`src/rtl/cascade_pkg.sv`:
```
// Shared types and trained stage thresholds for the Viola-Jones cascade evaluator.
// Thresholds are the frontal-face cascade stage thresholds rounded to nearest at Q.12.
package cascade_pkg;

    localparam int FRAC_BITS  = 12;
    localparam int MAX_STAGES = 64;
    localparam int THRESH_W   = 24;

    typedef enum logic [1:0] {
        IDLE,
        ACCUM,
        CMP,
        DONE
    } stage_state_t;

    localparam logic signed [THRESH_W-1:0] STAGE_THRESH_Q [MAX_STAGES] = '{
        24'sd3370,   24'sd28494,  24'sd38906,  24'sd75420,
        24'sd62768,  24'sd86060,  24'sd97971,  24'sd100464,
        24'sd111220, 24'sd141534, 24'sd160184, 24'sd207301,
        24'sd223724, 24'sd205495, 24'sd273077, 24'sd277295,
        24'sd283566, 24'sd324604, 24'sd359203, 24'sd369678,
        24'sd429053, 24'sd433197,
        24'sd0, 24'sd0, 24'sd0, 24'sd0, 24'sd0, 24'sd0, 24'sd0, 24'sd0,
        24'sd0, 24'sd0, 24'sd0, 24'sd0, 24'sd0, 24'sd0, 24'sd0, 24'sd0,
        24'sd0, 24'sd0, 24'sd0, 24'sd0, 24'sd0, 24'sd0, 24'sd0, 24'sd0,
        24'sd0, 24'sd0, 24'sd0, 24'sd0, 24'sd0, 24'sd0, 24'sd0, 24'sd0,
        24'sd0, 24'sd0, 24'sd0, 24'sd0, 24'sd0, 24'sd0, 24'sd0, 24'sd0,
        24'sd0, 24'sd0
    };

endpackage

```
`src/rtl/cascade_stage_eval_rom.sv`:
```
// Registered threshold lookup: the value for 'stage' appears one clock after 'en'.
module stage_thresh_rom
    import cascade_pkg::*;
#(
    parameter int NUM_STAGES = 22,
    parameter int ACC_W      = 24,
    parameter int STAGE_W    = (NUM_STAGES > 1) ? $clog2(NUM_STAGES) : 1
) (
    input  logic                    clk,
    input  logic                    rst_n,
    input  logic                    en,
    input  logic [STAGE_W-1:0]      stage,
    output logic signed [ACC_W-1:0] thresh
);

    logic [5:0]                   addr;
    logic signed [THRESH_W-1:0]   entry;

    assign addr  = 6'(stage);
    assign entry = (int'(addr) < NUM_STAGES) ? STAGE_THRESH_Q[addr] : '0;

    always_ff @(posedge clk or negedge rst_n) begin
        if (!rst_n) begin
            thresh <= '0;
        end else if (en) begin
            thresh <= ACC_W'(entry);
        end
    end

endmodule

```
`src/rtl/cascade_stage_eval.sv`:
```
// Sequential cascade stage evaluator: accumulates weak-classifier votes per stage
// and rejects the window early or declares a face once the last stage passes.
module cascade_stage_eval
    import cascade_pkg::*;
#(
    parameter int NUM_STAGES = 22,
    parameter int FRAC_BITS  = cascade_pkg::FRAC_BITS,
    parameter int VOTE_W     = 16,
    parameter int ACC_W      = 24,
    parameter int STAGE_W    = (NUM_STAGES > 1) ? $clog2(NUM_STAGES) : 1
) (
    input  logic                     clk,
    input  logic                     rst_n,
    input  logic                     start,
    input  logic                     abort,
    input  logic                     vote_valid,
    output logic                     vote_ready,
    input  logic signed [VOTE_W-1:0] vote_data,
    input  logic                     vote_last,
    output logic                     busy,
    output logic                     res_valid,
    input  logic                     res_ready,
    output logic                     res_face,
    output logic [STAGE_W-1:0]       res_stage,
    output logic [STAGE_W-1:0]       cur_stage
);

    if (NUM_STAGES < 1 || NUM_STAGES > MAX_STAGES || FRAC_BITS >= ACC_W || VOTE_W > ACC_W) begin : g_bad_cfg
        $error("cascade_stage_eval: unsupported parameter combination");
    end

    localparam logic [STAGE_W-1:0]      LAST_STAGE = STAGE_W'(NUM_STAGES - 1);
    localparam logic signed [ACC_W-1:0] ACC_MAX    = {1'b0, {(ACC_W-1){1'b1}}};
    localparam logic signed [ACC_W-1:0] ACC_MIN    = {1'b1, {(ACC_W-1){1'b0}}};

    stage_state_t             state;
    logic signed [ACC_W-1:0]  acc;
    logic signed [ACC_W:0]    sum_wide;
    logic signed [ACC_W-1:0]  sum_sat;
    logic signed [ACC_W-1:0]  thresh;
    logic                     pass;

    stage_thresh_rom #(
        .NUM_STAGES(NUM_STAGES),
        .ACC_W     (ACC_W),
        .STAGE_W   (STAGE_W)
    ) u_rom (
        .clk   (clk),
        .rst_n (rst_n),
        .en    (state == ACCUM),
        .stage (cur_stage),
        .thresh(thresh)
    );

    // One extra bit of headroom exposes overflow; clamp instead of wrapping.
    always_comb begin
        sum_wide = (ACC_W+1)'(acc) + (ACC_W+1)'(vote_data);
        if (sum_wide[ACC_W] != sum_wide[ACC_W-1]) begin
            sum_sat = sum_wide[ACC_W] ? ACC_MIN : ACC_MAX;
        end else begin
            sum_sat = sum_wide[ACC_W-1:0];
        end
    end

    assign pass = (acc >= thresh);

    always_ff @(posedge clk or negedge rst_n) begin
        if (!rst_n) begin
            state      <= IDLE;
            acc        <= '0;
            vote_ready <= 1'b0;
            busy       <= 1'b0;
            res_valid  <= 1'b0;
            res_face   <= 1'b0;
            res_stage  <= '0;
            cur_stage  <= '0;
        end else if (abort) begin
            state      <= IDLE;
            acc        <= '0;
            cur_stage  <= '0;
            vote_ready <= 1'b0;
            busy       <= 1'b0;
            res_valid  <= 1'b0;
        end else begin
            case (state)
                IDLE: begin
                    if (start) begin
                        acc        <= '0;
                        cur_stage  <= '0;
                        busy       <= 1'b1;
                        vote_ready <= 1'b1;
                        state      <= ACCUM;
                    end
                end
                ACCUM: begin
                    if (vote_valid && vote_ready) begin
                        acc <= sum_sat;
                        if (vote_last) begin
                            vote_ready <= 1'b0;
                            state      <= CMP;
                        end
                    end
                end
                CMP: begin
                    if (!pass || cur_stage == LAST_STAGE) begin
                        res_face  <= pass;
                        res_stage <= cur_stage;
                        res_valid <= 1'b1;
                        state     <= DONE;
                    end else begin
                        cur_stage  <= cur_stage + STAGE_W'(1);
                        acc        <= '0;
                        vote_ready <= 1'b1;
                        state      <= ACCUM;
                    end
                end
                DONE: begin
                    if (res_ready) begin
                        res_valid <= 1'b0;
                        busy      <= 1'b0;
                        state     <= IDLE;
                    end
                end
                default: state <= IDLE;
            endcase
        end
    end

endmodule

```
`config.mk`:
```
export PLATFORM = asap7
export DESIGN_NAME = cascade_stage_eval
export DESIGN_NICKNAME = d
export VERILOG_FILES = /design/src/rtl/cascade_pkg.sv /design/src/rtl/cascade_stage_eval_rom.sv /design/src/rtl/cascade_stage_eval.sv
export SDC_FILE = /design/constraint.sdc
export NUM_CORES = 1
export LEC_CHECK = 0
export BUFFER_PORTS_ARGS = -buffer_cell BUFx2_ASAP7_75t_R
export CAP_MARGIN = 10
export CORE_MARGIN = 1
export CORE_UTILIZATION = 60
export CORNER = BC
export DETAILED_ROUTE_END_ITERATION = 8
export PLACE_DENSITY = 0.8
export SLEW_MARGIN = 20
export SYNTH_ARGS = -nofsm -noshare
export SYNTH_HDL_FRONTEND = slang
export SYNTH_SLANG_ARGS = --single-unit
```
`constraint.sdc`:
```
# times in ps, capacitances in fF
create_clock -name clk -period 1120 [get_ports clk]
set_input_delay 56 -clock clk [delete_from_list [all_inputs] [get_ports clk]]
set_output_delay 56 -clock clk [all_outputs]
set_load 2 [all_outputs]
```
`asap7_excerpts/config.mk`:
```
# Excerpt of asap7/config.mk
# The design's config.mk overrides what is set with ?=.
export DONT_USE_CELLS          = *x1p*_ASAP7* *xp*_ASAP7*
export DONT_USE_CELLS          += SDF* ICG*
export IO_PLACER_H             ?= M4
export IO_PLACER_V             ?= M5
export PLACE_DENSITY ?= 0.60
export MIN_ROUTING_LAYER       ?= M2
export MIN_CLK_ROUTING_LAYER   ?= M4
export MAX_ROUTING_LAYER       ?= M7
```
`asap7_excerpts/tech.lef`:
```
# Excerpt of asap7/lef/asap7_tech_1x_201209.lef
LAYER M2
  TYPE ROUTING ;
  DIRECTION HORIZONTAL ;
  WIDTH 0.018 ;
  PITCH 0.045 0.036 ;
END M2
LAYER M3
  TYPE ROUTING ;
  DIRECTION VERTICAL ;
  PITCH 0.036 ;
  WIDTH 0.018 ;
END M3
LAYER M4
  TYPE ROUTING ;
  DIRECTION HORIZONTAL ;
  PITCH 0.048 ;
  WIDTH 0.024 ;
END M4
LAYER M5
  TYPE ROUTING ;
  DIRECTION VERTICAL ;
  PITCH 0.048 ;
  WIDTH 0.024 ;
END M5
LAYER M6
  TYPE ROUTING ;
  DIRECTION HORIZONTAL ;
  PITCH 0.064 ;
  WIDTH 0.032 ;
END M6
LAYER M7
  TYPE ROUTING ;
  DIRECTION VERTICAL ;
  PITCH 0.064 ;
  WIDTH 0.032 ;
  TYPE ROUTING ;
  DIRECTION VERTICAL ;
END M7
# Excerpt of asap7/lef/asap7sc7p5t_28_R_1x_220121a.lef
SITE asap7sc7p5t
  CLASS CORE ;
  SIZE 0.054 BY 0.270 ;
END asap7sc7p5t
```
`asap7_excerpts/setRC.tcl`:
```
# Excerpt of asap7/setRC.tcl
# Resistance in kohm and capacitance in fF, per um of wire. Final timing uses extracted values instead.
set_layer_rc -layer M2 -resistance 4.62311E-02 -capacitance 1.84542E-01
set_layer_rc -layer M3 -resistance 3.63251E-02 -capacitance 1.53955E-01
set_layer_rc -layer M4 -resistance 2.03083E-02 -capacitance 1.89434E-01
set_layer_rc -layer M5 -resistance 1.93005E-02 -capacitance 1.71593E-01
set_layer_rc -layer M6 -resistance 1.18619E-02 -capacitance 1.76146E-01
set_layer_rc -layer M7 -resistance 1.25311E-02 -capacitance 1.47030E-01
set_wire_rc -signal -resistance 3.23151E-02 -capacitance 1.73323E-01
set_wire_rc -clock -resistance 5.13971E-02 -capacitance 1.44549E-01
```
`asap7_excerpts/cells.lib`:
```
/* Excerpt of the cell library that the flow read, with its values unchanged. Cells: for some kinds
   of gate, the type with the most instances after synthesis. It also covers part of the worst setup
   path after synthesis. Some of that path's arcs have their delay table, in full. Where several
   tables fit an arc's edges, the slowest sets its delay; tables that set no delay on this path are
   left out. The other tables are samples, cut to their first index points. Units and nominal
   conditions, the same in each file, are given once. Other cells, attributes and tables are
   omitted. */
/* asap7/lib/NLDM/asap7sc7p5t_AO_RVT_FF_nldm_211120.lib.gz */
library (asap7sc7p5t_AO_RVT_FF_nldm_211120) {
  delay_model : table_lookup;
  capacitive_load_unit (1,ff);
  leakage_power_unit : "1pW";
  time_unit : "1ps";
  voltage_unit : "1V";
  input_threshold_pct_fall : 50;
  input_threshold_pct_rise : 50;
  nom_temperature : 0;
  nom_voltage : 0.77;
  output_threshold_pct_fall : 50;
  output_threshold_pct_rise : 50;
  slew_lower_threshold_pct_fall : 10;
  slew_lower_threshold_pct_rise : 10;
  slew_upper_threshold_pct_fall : 90;
  slew_upper_threshold_pct_rise : 90;
  operating_conditions (PVT_0P77V_0C) {
    process : 1;
    temperature : 0;
    voltage : 0.77;
  }
  power_lut_template (power_template_7x7_x1) {
    variable_1 : input_transition_time;
    variable_2 : total_output_net_capacitance;
  }
  cell (AO21x1_ASAP7_75t_R) {
    area : 0.08748;
    leakage_power () {
      value : 82.0151;
    }
    pin (Y) {
      direction : output;
      function : "(A1 * A2) + (B)";
      max_capacitance : 46.08;
      internal_power () {
        related_pin : "B";
        when : "(!A1 * !A2)";
        rise_power (power_template_7x7_x1) {
          index_1 ("5, 10, 20");
          index_2 ("0.72, 1.44, 2.88");
          values ( \
            "0.124563, 0.130423, 0.135505", \
            "0.118582, 0.123404, 0.128664", \
            "0.11508, 0.119451, 0.125006" \
          );
        }
      }
    }
    pin (A1) {
      direction : input;
      capacitance : 0.620008;
      rise_capacitance : 0.620008;
      fall_capacitance : 0.611597;
    }
    pin (A2) {
      direction : input;
      capacitance : 0.634173;
      rise_capacitance : 0.634173;
      fall_capacitance : 0.634001;
    }
    pin (B) {
      direction : input;
      capacitance : 0.634463;
      rise_capacitance : 0.626818;
      fall_capacitance : 0.634463;
    }
  }
}
/* asap7/lib/NLDM/asap7sc7p5t_INVBUF_RVT_FF_nldm_220122.lib.gz */
library (asap7sc7p5t_INVBUF_RVT_FF_nldm_211120) {
  cell (INVx1_ASAP7_75t_R) {
    area : 0.04374;
    leakage_power () {
      value : 32.6162;
    }
    pin (Y) {
      direction : output;
      function : "!A";
      max_capacitance : 46.08;
    }
    pin (A) {
      direction : input;
      capacitance : 0.683716;
      rise_capacitance : 0.683678;
      fall_capacitance : 0.683716;
    }
  }
}
/* asap7/lib/NLDM/asap7sc7p5t_OA_RVT_FF_nldm_211120.lib.gz */
library (asap7sc7p5t_OA_RVT_FF_nldm_211120) {
  lu_table_template (delay_template_7x7_x1) {
    variable_1 : input_net_transition;
    variable_2 : total_output_net_capacitance;
  }
  cell (OA21x2_ASAP7_75t_R) {
    area : 0.10206;
    leakage_power () {
      value : 118.393;
    }
    pin (Y) {
      direction : output;
      function : "(A1 * B) + (A2 * B)";
      max_capacitance : 92.16;
    }
    pin (A1) {
      direction : input;
      capacitance : 0.618357;
      rise_capacitance : 0.61012;
      fall_capacitance : 0.618357;
    }
    pin (A2) {
      direction : input;
      capacitance : 0.64849;
      rise_capacitance : 0.64849;
      fall_capacitance : 0.648421;
    }
    pin (B) {
      direction : input;
      capacitance : 0.636321;
      rise_capacitance : 0.636321;
      fall_capacitance : 0.629252;
    }
  }
  cell (OAI21x1_ASAP7_75t_R) {
    area : 0.11664;
    pin (Y) {
      direction : output;
      function : "(!A1 * !A2) + (!B)";
      max_capacitance : 46.08;
      timing () {
        related_pin : "B";
        timing_sense : negative_unate;
        timing_type : combinational;
        when : "(!A1 * A2)";
        cell_rise (delay_template_7x7_x1) {
          index_1 ("5, 10, 20, 40, 80, 160, 320");
          index_2 ("0.72, 1.44, 2.88, 5.76, 11.52, 23.04, 46.08");
          values ( \
            "4.5153, 5.54415, 7.57303, 11.4357, 19.1459, 34.3898, 64.7947", \
            "5.77036, 7.0775, 9.24196, 13.1404, 20.8487, 36.113, 66.6582", \
            "7.50921, 9.28714, 12.1151, 16.6274, 24.3531, 39.5391, 69.91", \
            "9.86958, 12.2873, 16.1448, 22.1334, 31.2917, 46.626, 77.0045", \
            "13.2078, 16.3835, 21.5228, 29.6533, 41.9807, 60.5372, 91.1939", \
            "17.9193, 22.0923, 29.0096, 39.9201, 56.6237, 81.5074, 118.539", \
            "24.5461, 30.0234, 39.1347, 53.7712, 76.0547, 110.118, 159.793" \
          );
        }
      }
    }
    pin (A1) {
      direction : input;
      capacitance : 1.23921;
      rise_capacitance : 1.23921;
      fall_capacitance : 1.22492;
    }
    pin (A2) {
      direction : input;
      capacitance : 1.07892;
      rise_capacitance : 1.07761;
      fall_capacitance : 1.07892;
    }
    pin (B) {
      direction : input;
      capacitance : 1.37889;
      rise_capacitance : 1.37827;
      fall_capacitance : 1.37889;
    }
  }
}
/* asap7/lib/NLDM/asap7sc7p5t_SIMPLE_RVT_FF_nldm_211120.lib.gz */
library (asap7sc7p5t_SIMPLE_RVT_FF_nldm_250407) {
  lu_table_template (delay_template_7x7) {
    variable_1 : input_net_transition;
    variable_2 : total_output_net_capacitance;
  }
  cell (NAND2x1_ASAP7_75t_R) {
    area : 0.08748;
    cell_leakage_power : 73.0228;
    leakage_power () {
      value : 73.0228;
    }
    pin (Y) {
      direction : output;
      function : "(!A) + (!B)";
      max_capacitance : 46.08;
    }
    pin (A) {
      direction : input;
      capacitance : 1.07898;
      rise_capacitance : 1.07898;
      fall_capacitance : 1.04531;
    }
    pin (B) {
      direction : input;
      capacitance : 1.08055;
      rise_capacitance : 1.07894;
      fall_capacitance : 1.08055;
    }
  }
  cell (NOR2x1_ASAP7_75t_R) {
    area : 0.08748;
    pin (Y) {
      direction : output;
      function : "(!A * !B)";
      max_capacitance : 46.08;
      timing () {
        related_pin : "B";
        timing_sense : negative_unate;
        timing_type : combinational;
        cell_fall (delay_template_7x7) {
          index_1 ("5, 10, 20, 40, 80, 160, 320");
          index_2 ("0.72, 1.44, 2.88, 5.76, 11.52, 23.04, 46.08");
          values ( \
            "5.76459, 7.58798, 11.061, 17.8188, 31.1867, 57.8425, 111.108", \
            "7.09374, 9.07232, 12.5792, 19.3799, 32.7821, 59.4597, 112.744", \
            "8.81029, 11.4265, 15.6103, 22.5113, 35.9617, 62.696, 115.993", \
            "11.1162, 14.5169, 20.0074, 28.5541, 42.3803, 69.1332, 122.453", \
            "14.1667, 18.6409, 25.8586, 37.1815, 54.4579, 82.1005, 135.469", \
            "18.2503, 24.149, 33.5791, 48.4299, 71.3225, 106.142, 161.47", \
            "23.5388, 31.4111, 43.8414, 63.4648, 93.5587, 139.744, 209.659" \
          );
        }
      }
    }
    pin (A) {
      direction : input;
      capacitance : 1.08944;
      rise_capacitance : 1.05275;
      fall_capacitance : 1.08944;
    }
    pin (B) {
      direction : input;
      capacitance : 1.10419;
      rise_capacitance : 1.10419;
      fall_capacitance : 1.10223;
    }
  }
}
/* asap7/lib/NLDM/asap7sc7p5t_SEQ_RVT_FF_nldm_220123.lib */
library (asap7sc7p5t_SEQ_RVT_FF_nldm_220123) {
  lu_table_template (delay_template_7x7) {
    variable_1 : input_net_transition;
    variable_2 : total_output_net_capacitance;
  }
  power_lut_template (passive_power_template_7x1) {
    variable_1 : input_transition_time;
  }
  cell (DFFASRHQNx1_ASAP7_75t_R) {
    area : 0.37908;
    leakage_power () {
      value : 190.671;
    }
    pin (QN) {
      direction : output;
      function : "IQN";
      max_capacitance : 46.08;
      timing () {
        related_pin : "CLK";
        timing_sense : non_unate;
        timing_type : rising_edge;
        cell_rise (delay_template_7x7) {
          index_1 ("5, 10, 20, 40, 80, 160, 320");
          index_2 ("0.72, 1.44, 2.88, 5.76, 11.52, 23.04, 46.08");
          values ( \
            "36.9439, 40.4758, 46.3054, 55.9834, 72.4464, 103.23, 163.707", \
            "38.459, 42.001, 47.8334, 57.5094, 74.0094, 104.727, 165.441", \
            "41.1668, 44.7092, 50.5411, 60.2201, 76.7139, 107.432, 168.159", \
            "45.1073, 48.6359, 54.4694, 64.1477, 80.6348, 111.372, 172.001", \
            "50.24, 53.786, 59.6159, 69.2883, 85.7843, 116.456, 177.253", \
            "56.9003, 60.432, 66.263, 75.9417, 92.3965, 123.158, 183.723", \
            "64.9872, 68.507, 74.3301, 83.9773, 100.474, 131.281, 191.669" \
          );
        }
      }
    }
    pin (CLK) {
      direction : input;
      capacitance : 0.503152;
      rise_capacitance : 0.503152;
      fall_capacitance : 0.502958;
      internal_power () {
        when : "(!D * !RESETN * !SETN * !QN)";
        rise_power (passive_power_template_7x1) {
          index_1 ("5, 10, 20");
          values ( \
            "0.3345, 0.32966, 0.324972" \
          );
        }
      }
    }
    pin (D) {
      direction : input;
      capacitance : 0.623429;
      rise_capacitance : 0.623429;
      fall_capacitance : 0.620511;
    }
    pin (RESETN) {
      direction : input;
      capacitance : 0.802909;
      rise_capacitance : 0.802909;
      fall_capacitance : 0.800303;
    }
    pin (SETN) {
      direction : input;
      capacitance : 1.16446;
      rise_capacitance : 1.16211;
      fall_capacitance : 1.16446;
    }
    ff (IQN,IQNN) {
      clear : "!SETN";
      clocked_on : "CLK";
      next_state : "!D";
      preset : "!RESETN";
    }
  }
}
```
* Yosys cells after proc, flatten, opt, wreduce, memory -nomap -nowiden *
Memories as Yosys holds them, arrays and structs flattened.
Index checks and enable logic that the tools add are counted.

word-level totals
  input bits = 23
  latch bits = 0
  memories = 1
  memory bits (writable) = 0
  ROM bits = 1536
  flip-flop bits (word level) = 64

cells by class
  reductions and logical operators = 15
  div/mod/pow operators = 0
  shift operators = 0
  multiplexer cells = 33
  multipliers = 0
  equality and inequality tests = 11
  add/sub/neg operators = 2
  bitwise gates (word level) = 2
  magnitude comparators = 3

memory list
  memory           depth  bits a word  rd ports  clocked after Yosys merged registers in  wr ports  RTL line                      source
  (no name shown)  64     24           1         0                                        0         cascade_stage_eval_rom.sv:20  assign entry = (int'(addr) < NUM_STAGES) ? STAGE_THRESH_Q[addr] : '0;

operators by type and width
  kind                   count
  $mux W24               9
  $pmux W24 S3           1
  $add A24 B16 Y25       1
  $ge A24 B24 Y1         1
  $ne A3 B3 Y1 const B   6
  $mux W5                3
  $mux W2                6
  $reduce_and A3 Y1      4
  $pmux W5 S2            1
  $mux W1                9
  $reduce_bool A3 Y1     3
  $pmux W2 S4            1
  $reduce_and A4 Y1      2
  $ge A7 B7 Y1 const B   1
  $not A5 Y7             1
  $add A5 B1 Y5 const B  1
  $eq A5 B5 Y1 const B   1
  $lt A5 B5 Y1 const B   1
  $reduce_and A5 Y1      1
  $eq A2 B2 Y1 const B   2
  $pmux W1 S2            2
  $reduce_bool A4 Y1     1
  $pmux W1 S3            1
  $eq A2 B1 Y1 const B   1
  6 further kinds        6

* Logic depth before layout (Yosys ltp) *
  word-level depth = 6
  gate-level depth with buffers = 18

* Hierarchy *
From an unflattened synthesis, not the netlist that was laid out.

unflattened totals
  cell total of the unflattened synthesis = 672
  area, all modules = 84.360 µm²

by module, submodules not included
  module              sequential area each (µm²)  instances  area each (µm²)  cells an instance
  cascade_stage_eval  15.163                      1          60.594           481
  stage_thresh_rom    7.203                       1          23.765           191

* Worst setup path after synthesis *
No wires, ideal clock.

  path kind = register -> register
  start point = reg acc[10]
  end point = reg acc[9]
  library setup time = 15.4 ps
  required time = 1104.6 ps
  cell stages (with the launch flop) = 18
  period minus slack after synthesis = 455.6 ps
  slack = 664.4 ps
  path buffers = 2
  arrival time = 440.2 ps
  cells stage by stage = DFFASRHQNx1 > XNOR2x2 > AND2x2 > OA211x2 > OA21x2 > OR4x1 > NAND2x1 > OAI22x1 > NAND2x1 > OR4x1 > OA211x2 > FAx1 > NOR2x1 > OR2x2 > BUFx3 > BUFx3 > AO21x1 > OAI21x1

between the ends
  longest elaborated chain between the ends = 6
  elaborated cells on any way between the ends = 12

RTL lines
  item                                             RTL line                                            source
  start: declaration                               cascade_stage_eval.sv:37                            logic signed [ACC_W-1:0] acc;
  start signal: assignment                         cascade_stage_eval.sv:97                            acc <= sum_sat;
  $add A24 B16 Y25                                 cascade_stage_eval.sv:57                            sum_wide = (ACC_W+1)'(acc) + (ACC_W+1)'(vote_data);
  $mux W24 / $ne A1 B1 Y1 (equally long branches)  cascade_stage_eval.sv:59, cascade_stage_eval.sv:58
  $mux W24                                         cascade_stage_eval.sv:58                            if (sum_wide[ACC_W] != sum_wide[ACC_W-1]) begin
  $mux W24                                         cascade_stage_eval.sv:96                            if (vote_valid && vote_ready) begin
  $pmux W24 S3                                     cascade_stage_eval.sv:85                            case (state)
  $mux W24                                         cascade_stage_eval.sv:77                            end else if (abort) begin

Parallel ways exist; a longest one is shown, timed or not. The select of a mux whose other input is x is not followed.
A chain may end at the register's enable or synchronous reset.

* Worst setup path in the final report *
  start point = reg acc[10]
  end point = reg acc[17]

The elaborated chain is that of the path after synthesis.

* Use of the excerpt's cells after synthesis *
cells by type
  library cell                   count  total area (µm²)
  INVx1                          67     2.931
  DFFASRHQNx1                    59     22.366
  AO21x1                         55     4.811
  OA21x2                         47     4.797
  NAND2x1                        46     4.024
  OAI21x1                        20     2.333
  NOR2x1                         20     1.750
  types not in the excerpt (37)  307    35.838
  all cells                      621    78.849

* Slew, load and delay along the worst setup path after synthesis *
No wires, ideal clock.

launch
  path kind = register -> register
  clock arrival at the launching flip-flop = 0.0 ps

arc by arc
  library cell  pins       edge in and out  input transition (ps)  output load (fF)  arc delay (ps)
  DFFASRHQNx1   CLK to QN  rise to rise     0.0                    5.10              52.2
  XNOR2x2       A to Y     rise to fall     40.1                   3.26              34.6
  AND2x2        A to Y     fall to fall     13.6                   2.24              18.9
  OA211x2       C to Y     fall to fall     9.2                    0.63              26.8
  OA21x2        B to Y     fall to fall     9.2                    0.61              12.7
  OR4x1         B to Y     fall to fall     6.1                    1.05              25.3
  NAND2x1       A to Y     fall to rise     11.6                   3.86              18.5
  OAI22x1       B2 to Y    rise to fall     28.4                   2.13              13.7
  NAND2x1       A to Y     fall to rise     18.9                   1.24              13.7
  OR4x1         D to Y     rise to rise     15.1                   0.45              13.2
  OA211x2       C to Y     rise to rise     6.1                    1.65              20.8
  FAx1          CI to CON  rise to fall     11.0                   4.61              28.8
  FAx1          CON to SN  fall to rise     52.4                   3.44              33.5
  NOR2x1        B to Y     rise to fall     70.4                   5.38              33.7
  OR2x2         B to Y     fall to fall     42.8                   0.69              24.5
  BUFx3         A to Y     fall to fall     7.3                    9.75              20.6
  BUFx3         A to Y     fall to fall     19.1                   8.61              23.3
  AO21x1        B to Y     fall to fall     17.5                   1.38              19.7
  OAI21x1       B to Y     fall to rise     10.5                   0.62              5.7

at the end point
  arrival time = 440.2 ps
  required time = 1104.6 ps
  slack = 664.4 ps

==> flow_metrics.tcl <==
set metrics [dict create \
    skew_ps 2.46 \
    synth_area_um2 78.8 \
    rows 42 \
    fin_total_pwr_w 0.000533 \
    synth.avg_cell_area_um2 0.127 \
    ant_nets 0 \
    path_class "register to register" \
    holdPathEnd "state[1]" \
    h-tree-depth 3 \
    peakVddDrop_v 0.00194 \
    rr_endpoint "acc[17]" \
    clock-root-buffer "BUFx4" \
    critPathRequiredTime_ps 1153 \
    slew_headroom 0.264 \
    r2r_slack_ps 631 \
    track_usage 0.109 \
    cts_max_path_buffers 2 \
    drv_cap 0 \
    place_ws_ps 630 \
    syn_inst 621 \
    wl_per_cell_um 2.06 \
    grt_pass1_vias 5432 \
    dieHeight_um 13.5 \
    dp_hpwl_um 1170 \
    drt_wl_total_um 1590 \
    vias_per_cell 7.76 \
    cts-resized-gates 0 \
    fp.dieW_um 13.5 \
    cts_tree "built" \
    clkLatencyLatePin_ps 46 \
    holdPathStages 2 \
    cts_made_buffers 9 \
    start_util 0.610 \
    cts_sinks 59 \
    layout.cells.non_filler 771 \
    multi_input_area_um2 49.9 \
    worst_slew_pin_slew_ps 235 \
    core_area_um2 129 \
    startpoint_type "register" \
    num_vias 5982 \
    ioPinCount 37 \
    synth_warnings 1 \
    grt_max_degree 60 \
    place_congestion 0.548 \
    m2Wirelength_um 579 \
    reg2regPathDepth 15 \
    fin_crit_sh 0.437 \
    post-cts-setup-buffers 0 \
    clkTransAtPathRegs_ps 16 \
    hold_viol_final 0 \
    dp.cells 756 \
    hold_path_class "input port to register" \
    m3_length_um 821 \
    synth.distinct_cells 44 \
    antennaDiodeCount 0 \
    async_flop_share 1.00 \
    wl_m4_um 152 \
    synthFlopType "DFFASRHQNx1" \
    nFillCells 674 \
    tns_ps 0 \
    initialDrtViolationCount 135 \
    min-delay-start "abort" \
    fmax_mhz 2040 \
    period_minus_slack_ps 489 \
    yosysSeqAreaShare 0.284 \
    leakagePower_nw 47.5 \
    drive_gt1_frac 0.323 \
    worstSetupEndpointType "register" \
    p_per_area_nw_per_um2 6300 \
    syn2layout_area_growth_pct 7.32 \
    critical_path_arrival_ps 522 \
    route.detailed.drc 0 \
    grt_pass1_wl_um 2570 \
    status "complete, no violations" \
    r2r-start "acc[10]" \
    layout.nets 709 \
    cp_max_fo 19 \
    final-max-slew-violation-count 0 \
    dieArea_um2 181 \
    worst_hold_slack_ps 25.3 \
    fin_ws_ps 631 \
    first_pass_iters 4 \
    cts_hold_buf 0 \
    ys_seq_elements 59 \
    seqCellArea_um2 22.4 \
    rsz0062_at_grt "no" \
    grt_overflow 0 \
    finalSetupViolCount 0 \
    portBuffers 36 \
]
cell type report:
cell class	instances	area share
Timing Repair Buffer	36	0.0310
Clock buffer	12	0.0177
Multi-Input combinational cell	451	0.590
Sequential cell	59	0.264
Inverter	67	0.0346
Tap cell	84	0.0289
Clock inverter	3	0.00293
Tie cell	59	0.0305
cells in the mapped netlist (all sizes together) (6+ instances only):
cell	n	area (um^2)
AND3	18	1.57
AOI21	24	2.80
OR4	8	0.816
INV	67	2.93
MAJ	6	0.787
XOR2	7	1.12
OA21	47	4.80
AND2	34	3.03
OAI21	20	2.33
OA211	26	3.03
DFFASRHQN	59	22.4
OR3	14	1.22
XNOR2	35	5.66
OR2	10	0.875
AO22	16	2.13
AO32	8	0.933
AO221	11	1.62
OAI22	16	2.33
NAND2	46	4.02
AO21	55	4.81
AND4	10	1.02
BUF	43	3.59
NOR2	20	1.75
sequential cells by signal (all words and copies together), names as in the netlist:
signal        cells
u_rom.thresh     19
cur_stage         5
busy              1
acc              24
vote_ready        1
state             2
res_face          1
res_valid         1
res_stage         5
power by group:
group          total [W]  switching, W  internal [W]  leakage, nW
logic           0.000320      0.000155      0.000165         39.7
clock network  0.0000656     0.0000311     0.0000346         1.40
registers       0.000147     0.0000414      0.000106         6.47
through the flow:
step	cell area, um^2	utilization
detailed placement	82.9	0.641
finish	84.6	0.655
CTS	84.6	0.655
global route	84.6	0.655
global placement	82.9	0.641
floorplan	81.4	-
cells by family (layout without fill, tap and decap cells):
kind of cell	after synthesis	after routing	synth area share
AOI/OAI and AO/OA	233	233	0.336
xor gates and xnor gates	42	42	0.0860
other	1	59	0.000555
adders and majority gates	9	9	0.0178
and+or+nand+nor	167	167	0.193
DFF	59	59	0.284
buffers and inverters	110	118	0.0827
worst max-delay path, cell delays in order (launching register included):
cell         delay, ps
DFFASRHQNx1         61
XNOR2x2             36
AND2x2              20
OA211x2             27
OA21x2              13
OR4x1               27
NAND2x1             20
OAI22x1             15
NAND2x1             16
OR4x1               14
OA211x2             21
FAx1                68
NOR2x1              40
OR2x2               52
OAI21x1             17
AO22x1              22
metal layers:
layer | global-route usage | share of wire | up-vias
M2 | 0.252 | 0.36 | 3351
M3 | 0.230 | 0.52 | 354
M1 | - | - | 2245
M4 | 0.0204 | 0.096 | 32
M5 | 0.0292 | 0.021 | 0
M7 | 0 | 0 | -
M6 | 0 | 0 | 0
placed cells by master, fill, tap and decap left out, types with 6 or more instances in the layout:
cell type and instances:
XNOR2x2 32, AND4x1 10, BUFx4 9, OR2x2 10, OA211x2 26, BUFx2 36, NAND2x1 46, AND3x1 18
AND2x2 33, AO22x1 14, DFFASRHQNx1 59, MAJx2 6, OR3x1 14, AO32x1 8, TIEHIx1 59, AOI21x1 24
NOR2x1 20, AO21x1 55, INVx1 67, OAI22x1 16, OA21x2 47, AO221x1 10, OR4x1 8, XOR2x2 7
OAI21x1 20
worst max path at each step:
stage                   end  slack (ps)  depth (start not counted)          start
CTS                 acc[18]         635                         15        acc[10]
global route        acc[18]         619                         15        acc[10]
floorplan            acc[9]         664                         17        acc[10]
detailed placement  acc[18]         630                         16  vote_data[10]
finish              acc[17]         631                         15        acc[10]
global placement    acc[17]         640                         16   vote_data[9]
No activity file was read; power rests on OpenSTA's default activity.
